==> config.mk <==
export PLATFORM = ihp-sg13g2
export DESIGN_NAME = tmds_channel_decoder
export DESIGN_NICKNAME = d
export VERILOG_FILES = /design/src/rtl/tmds_channel_decoder.sv
export SDC_FILE = /design/constraint.sdc
export NUM_CORES = 1
export LEC_CHECK = 0
export BUFFER_PORTS_ARGS = -buffer_cell sg13g2_buf_4
export CAP_MARGIN = 40
export CORE_MARGIN = 22
export CORE_UTILIZATION = 60
export DETAILED_ROUTE_END_ITERATION = 10
export GPL_ROUTABILITY_DRIVEN = 0
export PLACE_DENSITY = 0.82
export SYNTH_ARGS = -nofsm -noshare
export SYNTH_HDL_FRONTEND = slang
export SYNTH_SLANG_ARGS = --single-unit
==> constraint.sdc <==
create_clock -name ref_clk -period 2.59 [get_ports ref_clk]
set_clock_uncertainty 0.15 [all_clocks]
set_input_delay 0.518 -clock ref_clk [delete_from_list [all_inputs] [get_ports ref_clk]]
set_output_delay 0.518 -clock ref_clk [all_outputs]
set_load 0.1 [all_outputs]
==> src/rtl/tmds_channel_decoder.sv <==
// tmds_channel_decoder: aligns a raw 10-bit TMDS stream on control-token runs and decodes DE/C1:C0/pixel byte.
// Define TMDS_LOSS_CNT_EN to add the saturating loss_cnt output.
module tmds_channel_decoder #(
  parameter int CTRL_RUN      = 8,
  parameter int SEARCH_WINDOW = 64,
  parameter int LOCK_TIMEOUT  = 4096
) (
  input  logic       ref_clk,
  input  logic       rst_n,
  input  logic [9:0] raw_word,
  output logic       de,
  output logic [1:0] ctrl,
  output logic [7:0] data,
  output logic       locked,
  output logic [3:0] slip_offset
`ifdef TMDS_LOSS_CNT_EN
  ,
  output logic [15:0] loss_cnt
`endif
);
  localparam int WW = $clog2(SEARCH_WINDOW);
  localparam int IW = $clog2(LOCK_TIMEOUT + 1);
  typedef enum logic {SEARCH, LOCKED} state_t;
  state_t state_q, state_d;
  logic [9:0] prev_word_q, sym, sym_q;
  logic [19:0] hist;
  logic [7:0] run_cnt_q, run_cnt_d, run_inc;
  logic [WW-1:0] win_cnt_q, win_cnt_d;
  logic [IW-1:0] idle_cnt_q, idle_cnt_d, idle_inc;
  logic [3:0] slip_q, slip_d;
  logic de_q, de_d, tok, tok_q;
  logic [1:0] ctrl_q, ctrl_d;
  logic [7:0] data_q, data_d, t, dec;

  function automatic logic is_tok(input logic [9:0] s);
    return s == 10'h354 || s == 10'h0AB || s == 10'h154 || s == 10'h2AB;
  endfunction

  function automatic logic [1:0] tok_val(input logic [9:0] s);
    return s == 10'h354 ? 2'd0 : s == 10'h0AB ? 2'd1 : s == 10'h154 ? 2'd2 : 2'd3;
  endfunction

  assign hist = {raw_word, prev_word_q};
  assign sym = hist[slip_q +: 10];
  assign tok = is_tok(sym);
  assign tok_q = is_tok(sym_q);
  assign t = sym_q[9] ? ~sym_q[7:0] : sym_q[7:0];
  assign dec = {sym_q[8] ? t[7:1] ^ t[6:0] : ~(t[7:1] ^ t[6:0]), t[0]};
  assign run_inc = run_cnt_q + {7'd0, run_cnt_q != 8'hFF};
  assign idle_inc = idle_cnt_q + IW'(idle_cnt_q != '1);
  assign locked = state_q == LOCKED;

  always_comb begin
    state_d = state_q;
    slip_d = slip_q;
    run_cnt_d = '0;
    win_cnt_d = '0;
    idle_cnt_d = '0;
    if (state_q == SEARCH) begin
      run_cnt_d = tok ? run_inc : '0;
      win_cnt_d = win_cnt_q + 1'b1;
      // lock wins over a slip landing on the same cycle
      if (tok && run_inc == 8'(CTRL_RUN)) begin
        state_d = LOCKED;
        run_cnt_d = '0;
        win_cnt_d = '0;
      end else if (win_cnt_q == WW'(SEARCH_WINDOW - 1)) begin
        slip_d = slip_q == 4'd9 ? 4'd0 : slip_q + 4'd1;
        run_cnt_d = '0;
        win_cnt_d = '0;
      end
    end else begin
      idle_cnt_d = tok ? '0 : idle_inc;
      if (idle_cnt_d == IW'(LOCK_TIMEOUT)) begin
        state_d = SEARCH;
        idle_cnt_d = '0;
      end
    end
  end

  always_comb begin
    de_d = locked && !tok_q;
    data_d = de_d ? dec : '0;
    ctrl_d = !locked ? 2'd0 : tok_q ? tok_val(sym_q) : ctrl_q;
  end

  always_ff @(posedge ref_clk or negedge rst_n) begin
    if (!rst_n) begin
      state_q <= SEARCH;
      prev_word_q <= '0;
      sym_q <= '0;
      run_cnt_q <= '0;
      win_cnt_q <= '0;
      idle_cnt_q <= '0;
      slip_q <= '0;
      de_q <= 1'b0;
      ctrl_q <= '0;
      data_q <= '0;
    end else begin
      state_q <= state_d;
      prev_word_q <= raw_word;
      sym_q <= sym;
      run_cnt_q <= run_cnt_d;
      win_cnt_q <= win_cnt_d;
      idle_cnt_q <= idle_cnt_d;
      slip_q <= slip_d;
      de_q <= de_d;
      ctrl_q <= ctrl_d;
      data_q <= data_d;
    end
  end

  assign de = de_q;
  assign ctrl = ctrl_q;
  assign data = data_q;
  assign slip_offset = slip_q;

`ifdef TMDS_LOSS_CNT_EN
  logic [15:0] loss_cnt_q, loss_cnt_d;
  assign loss_cnt_d = loss_cnt_q + {15'd0, state_q == LOCKED && state_d == SEARCH && loss_cnt_q != 16'hFFFF};
  always_ff @(posedge ref_clk or negedge rst_n) begin
    if (!rst_n) loss_cnt_q <= '0;
    else loss_cnt_q <= loss_cnt_d;
  end
  assign loss_cnt = loss_cnt_q;
`endif
endmodule

======== Word level (Yosys, flattened, before mapping) ========
Cells that the tools add are included.
cells by class
  bitwise operators ....................... 5
  muxes and demuxes ....................... 22
  shift-type cells ........................ 1
  $lt $le $gt $ge ......................... 0
  $mul .................................... 0
  div/mod/pow operators ................... 0
  equal/unequal tests ..................... 15
  reductions and logical operators ........ 10
  add/subtract/negate cells ............... 4
operator list
  kind                                                  count
  2-to-1 mux 8 bit                                      6
  equality test 10 bit, second input constant           4
  2-to-1 mux 13 bit                                     3
  equality test 10 x 8 -> 1 bit, second input constant  2
  equality test 10 x 9 -> 1 bit, second input constant  2
  indexed part select 20 x 5 -> 10 bit                  1
  2-to-1 mux 6 bit                                      3
  adder 13 x 1 -> 13 bit                                1
  equality test 13 bit, second input constant           1
  != test 13 bit, second input constant                 1
  adder 8 x 1 -> 8 bit                                  1
  equality test 8 x 4 -> 1 bit, second input constant   1
  2-to-1 mux 2 bit                                      4
  != test 8 bit, second input constant                  1
  NOT 8 bit                                             1
  2-to-1 mux 7 bit                                      1
  NOT 7 bit                                             1
  XOR 7 bit                                             1
  adder 6 x 1 -> 6 bit, second input constant           1
  equality test 6 bit, second input constant            1
  logical OR 1 bit                                      6
  adder 4 x 1 -> 4 bit, second input constant           1
  equality test 4 bit, second input constant            1
  2-to-1 mux 1 bit                                      4
  6 further kinds                                       8
storage, ports and cells
  output and inout bits ................... 16
  input bits .............................. 12
  logic and storage cells ................. 67
  RAM bits ................................ 0
  memories ................................ 0
  latch bits .............................. 0
  bits in registers ....................... 63
  ROM bits ................................ 0

======== Longest topological paths before layout ========
  depth in word-level cells ............... 9
  gate-level depth with buffers ........... 12
  gate-level depth less buffers ........... 8

======== Worst setup path after synthesis ========
OpenSTA, ideal clock, no wires.
  path kind ............................... reg-to-reg
  from .................................... register slip_q[1], in the netlist slip_offset[1]
  to ...................................... register state_q, in the netlist locked
  buffers on the path ..................... 2
  cell stages (with the launch flop) ...... 10
  setup time .............................. 0.118 ns
  arrival ................................. 1.952 ns
  setup slack ............................. 0.370 ns
  data required time ...................... 2.322 ns
  clock period less this slack ............ 2.220 ns
  cells stage by stage .................... dfrbpq_1 > buf_8 > buf_16 > mux4_1 > mux2_2 > a21o_1 > nor4_2 > a22oi_1 > o21ai_1 > and2_1
between the ends
  word-level cells in the longest chain between the ends .. 9
  elaborated cells on any way between the ends .. 14
  those cells by class .................... eq/ne: 5; shift: 1; mux: 4; reduce/logical: 4
ends and longest elaborated chain
  item                                                                          RTL line  RTL
  start, declared                                                               30        logic [3:0] slip_q, slip_d;
  start signal, assigned                                                        106       slip_q <= slip_d;
  indexed part select 20 x 5 -> 10 bit *                                        44        assign sym = hist[slip_q +: 10];
  via sym[0]                                                                    25        logic [9:0] prev_word_q, sym, sym_q;
  equality test 10 bit / equality test 10 x 8 -> 1 bit (equally long branches)  36        return s == 10'h354 || s == 10'h0AB || s == 10'h154 || s == 10'h2AB;
  logical OR 1 bit (2 in series)                                                36
  logical OR 1 bit *                                                            36
  2-to-1 mux 13 bit                                                             73        idle_cnt_d = tok ? '0 : idle_inc;
  equality test 13 bit                                                          74        if (idle_cnt_d == IW'(LOCK_TIMEOUT)) begin
  2-to-1 mux 1 bit                                                              74
  2-to-1 mux 1 bit *                                                            59        if (state_q == SEARCH) begin
  via state_d                                                                   24        state_t state_q, state_d;
  end signal, assigned                                                          100       state_q <= state_d;
  end, declared                                                                 24
Mark *: on every way through the listed nets, which the timed path passes. The rest lies on a longest branch.
A chain may end at the register's enable or synchronous reset.

======== Final worst setup path ========
  from .................................... register slip_q[1], in the netlist slip_offset[1]
  to ...................................... register state_q, in the netlist locked
between the ends
  word-level cells in the longest chain between the ends .. 9
  elaborated cells on any way between the ends .. 14
  those cells by class .................... eq/ne: 5; shift: 1; mux: 4; reduce/logical: 4
ends and longest elaborated chain
  item                                                                          RTL line
  indexed part select 20 x 5 -> 10 bit *                                        44
  equality test 10 bit / equality test 10 x 8 -> 1 bit (equally long branches)  36
  logical OR 1 bit (2 in series)                                                36
  logical OR 1 bit *                                                            36
  2-to-1 mux 13 bit                                                             73
  equality test 13 bit                                                          74
  2-to-1 mux 1 bit                                                              74
  2-to-1 mux 1 bit *                                                            59
  via state_d                                                                   24
Marked as above.

==> metrics.md <==
| Metric | Value |
|---|---|
| Status | `complete, but fails checks` |
| Failing checks | `max-fanout violations` |
| Root Driver | `buf_4` |
| Power Density | `354 nW/um^2` |
| Crit path arrival time | `2360 ps` |
| Primary FF master, synth | `dfrbpq_1` |
| Routed wire per std cell | `24.7 um` |
| Fill count | `429` |
| CP Cell Sequence | `buf_2 > mux4_1 > mux2_1 > nor3_1 > a21oi_1 > nor4_2 > a22oi_1 > o21ai_1 > and2_1` |
| Post-synthesis sequential area ratio | `50.3%` |
| DP Area | `6460 um^2` |
| Post-route cell area | `6850 um^2` |
| Multi-input gate area | `2690 um^2` |
| Setup TNS Final | `0 ps` |
| Syn Std Cell Area | `6130 um^2` |
| Hold Violations, Final | `0` |
| Post-Syn Instances | `304` |
| Layout Nets | `376` |
| Critical-path top delay cell | `o21ai_1` |
| Worst Path Required | `2650 ps` |
| Core area | `9910 um^2` |
| Reg clk slew, reported paths | `30 ps` |
| Post-synthesis xor/xnor area fraction | `7.81%` |
| CP Capture Type | `flip-flop` |
| Synth Warn # | `1` |
| Area leader, netlist | `dfrbpq_1` |
| Compound-Gate Fraction of Synth Area | `4.44%` |
| Top cell type's share of synthesized area | `50.3%` |
| LEAKAGE | `241 nW` |
| Largest net degree at the start of global routing | `17` |
| Largest family of logic cells by synthesized area | `simple AND/OR/NAND/NOR gates` |
| Pre-CTS WS | `266 ps` |
| Post-Syn Area per Cell | `20.2 um^2` |
| Drt first pass iters | `4` |
| Final min period | `2300 ps` |
| Post-CTS setup buffers | `0` |
| WS Path Type | `flip-flop to flip-flop` |
| Sink Count | `63` |
| Cts hold-fix bufs | `0` |
| Cts repair resizes | `0` |
| All-Layer GR Usage | `6.02%` |
| Area contributors post-synth | `dfrbpq_1 50%, mux4_1 9.3%, xnor2_1 6.2%, nor2_1 4.6%, nand2_1 2.5%` |
| Average vias per placed instance | `6.46` |
| Detail Route Antenna Nets | `0` |
| PortBufs | `27` |
| Max Buffers Root-to-Sink | `2` |
| Cell variety after synth | `34` |
| Fin crit share | `88.8%` |
| Crit-path max FO | `8` |
| Die width | `145 um` |
| Routed Wire Length | `8960 um` |
| Most frequent cells in the layout | `63 x dfrbpq_1, 39 x nor2_1, 28 x buf_4` |
| Total gr overflow | `0` |
| Layout area overhead | `11.8%` |
| DIE AREA | `21,000 um^2` |
| CP Launch Type | `flip-flop` |
| Max cap viols | `0` |
| Register area | `3090 um^2` |
| DR iter-0 viols | `189` |
| Maximum clock frequency | `0.435 GHz` |
| Max VDD drop | `3860 uV` |
| Multiplexer area fraction after synthesis | `13.6%` |
| Max-fanout violation count | `1` |
| Total nets after synthesis | `316` |
| Most common cell after layout, fill and taps aside | `dfrbpq_1` |
| RSZ-0062 raised after global routing | `no` |
| DRC violations left | `0` |
| Number of H-tree levels | `4` |
| CTS Buf Count | `17` |
| Setup WS post-layout | `289 ps` |
| Hold Path Class | `input pin to flip-flop` |
| Ant diodes | `0` |
| Simple-gate share of the synthesized area | `18.0%` |
| Clock latency on the worst-skew pair | `330 ps` |
| Yosys reg bits | `63` |
| Ports | `28` |
| Slew headroom | `87.4%` |
| Starting density of the core | `61.9%` |
| Vias in the first global route | `2,345` |
| Tap cells | `0` |
| # rows | `26` |
| First-pass GRT wire length | `14,300 um` |
| Share of cells above drive strength 1 | `15.7%` |
| DP HPWL | `6930 um` |
| Worst Tran Pin Value | `315 ps` |
| CP max stage delay | `330 ps` |
| Initial antenna violation count | `0` |
| Final slew viol count | `0` |
| CTS tree | `built` |
| Die extent in y | `145 um` |
| Routed vias | `2,346` |
| Final setup violation count | `0` |
-- logic make-up (layout without fill, tap and decap cells) --
logic type / after synthesis / in the layout
AOI/OAI and AO/OA: 25 / 25
xor gates and xnor gates: 33 / 33
buffers and inverters: 30 / 89
DFF: 63 / 63
muxes: 29 / 29
and+or+nand+nor: 124 / 124
-- synth_stat cells, types with 6 or more instances --
cell / n
nor2b_1: 6
mux4_1: 15
nand3_1: 11
xnor2_1: 26
inv_1: 19
nor3_1: 8
nand2_1: 21
nor2_1: 39
mux2_2: 6
xor2_1: 7
mux2_1: 8
nand4_1: 8
and2_1: 9
dfrbpq_1: 63
o21ai_1: 7
-- final cells by class --
type,count,area share [%]
flip-flops and latches,63,45.0
inverters,19,1.51
multi-input cells,211,39.2
clock buffers,17,5.72
repair buffers,52,8.42
clock inverters,1,0.0794
-- state kept, by name, indices dropped and copies added, names as in the netlist --
name,flops
prev_word_q,10
sym_q,10
data,8
locked,1
slip_offset,4
ctrl,2
idle_cnt_q,13
run_cnt_q,8
win_cnt_q,6
de,1
-- worst max-delay path: cells and delay by family, from the launching register on --
family / cells / cell delay, ps
compound gates: 3 / 620
mux: 2 / 450
buf+inv: 1 / 200
flops: 1 / 310
simple gates: 3 / 440
-- per-stage QoR --
| stage | power [W] | hold WS [ps] | utilization [%] | std cells |
|---|---|---|---|---|
| finish | 0.00243 | 140 | 69.2 | 363 |
| global route | 0.00251 | 111 | 69.2 | 363 |
| detailed placement | 0.00172 | 128 | 65.2 | 345 |
| CTS | 0.00245 | 126 | 69.2 | 363 |
| floorplan | 0.00163 | 109 | - | 304 |
| global placement | 0.00170 | 129 | 65.2 | 345 |
-- worst paths after layout --
check / startpoint / endpoint / slack [ps] / cells past startpoint
max in group asynchronous: rst_n / idle_cnt_q[7]$_DFF_PN0_ / 1410 / 4
worst min register to register: idle_cnt_q[12]$_DFF_PN0_ / idle_cnt_q[12]$_DFF_PN0_ / 140 / 1
worst min-delay path: raw_word[8] / prev_word_q[8]$_DFF_PN0_ / 140 / 1
worst max register to register: slip_offset[1]$_DFFE_PN0P_ / locked$_DFF_PN0_ / 290 / 9
worst max-delay path: slip_offset[1]$_DFFE_PN0P_ / locked$_DFF_PN0_ / 290 / 9
min in group asynchronous: rst_n / sym_q[6]$_DFF_PN0_ / 240 / 1
-- report_power, final --
part	switching (W)	total, W	internal, W
registers	0.0000404	0.00145	0.00141
clock network	0.000255	0.000721	0.000465
logic	0.000160	0.000259	0.0000985
total	0.000456	0.00243	0.00197
-- per-layer routing --
metal	track usage [%]	wire, um	up-vias
Metal1	-	-	1249
Metal2	14.8	4680	1059
Metal3	9.85	4050	38
Metal4	0.0436	233	0
Metal5	0	0	-
No activity file was read; power rests on OpenSTA's default activity.
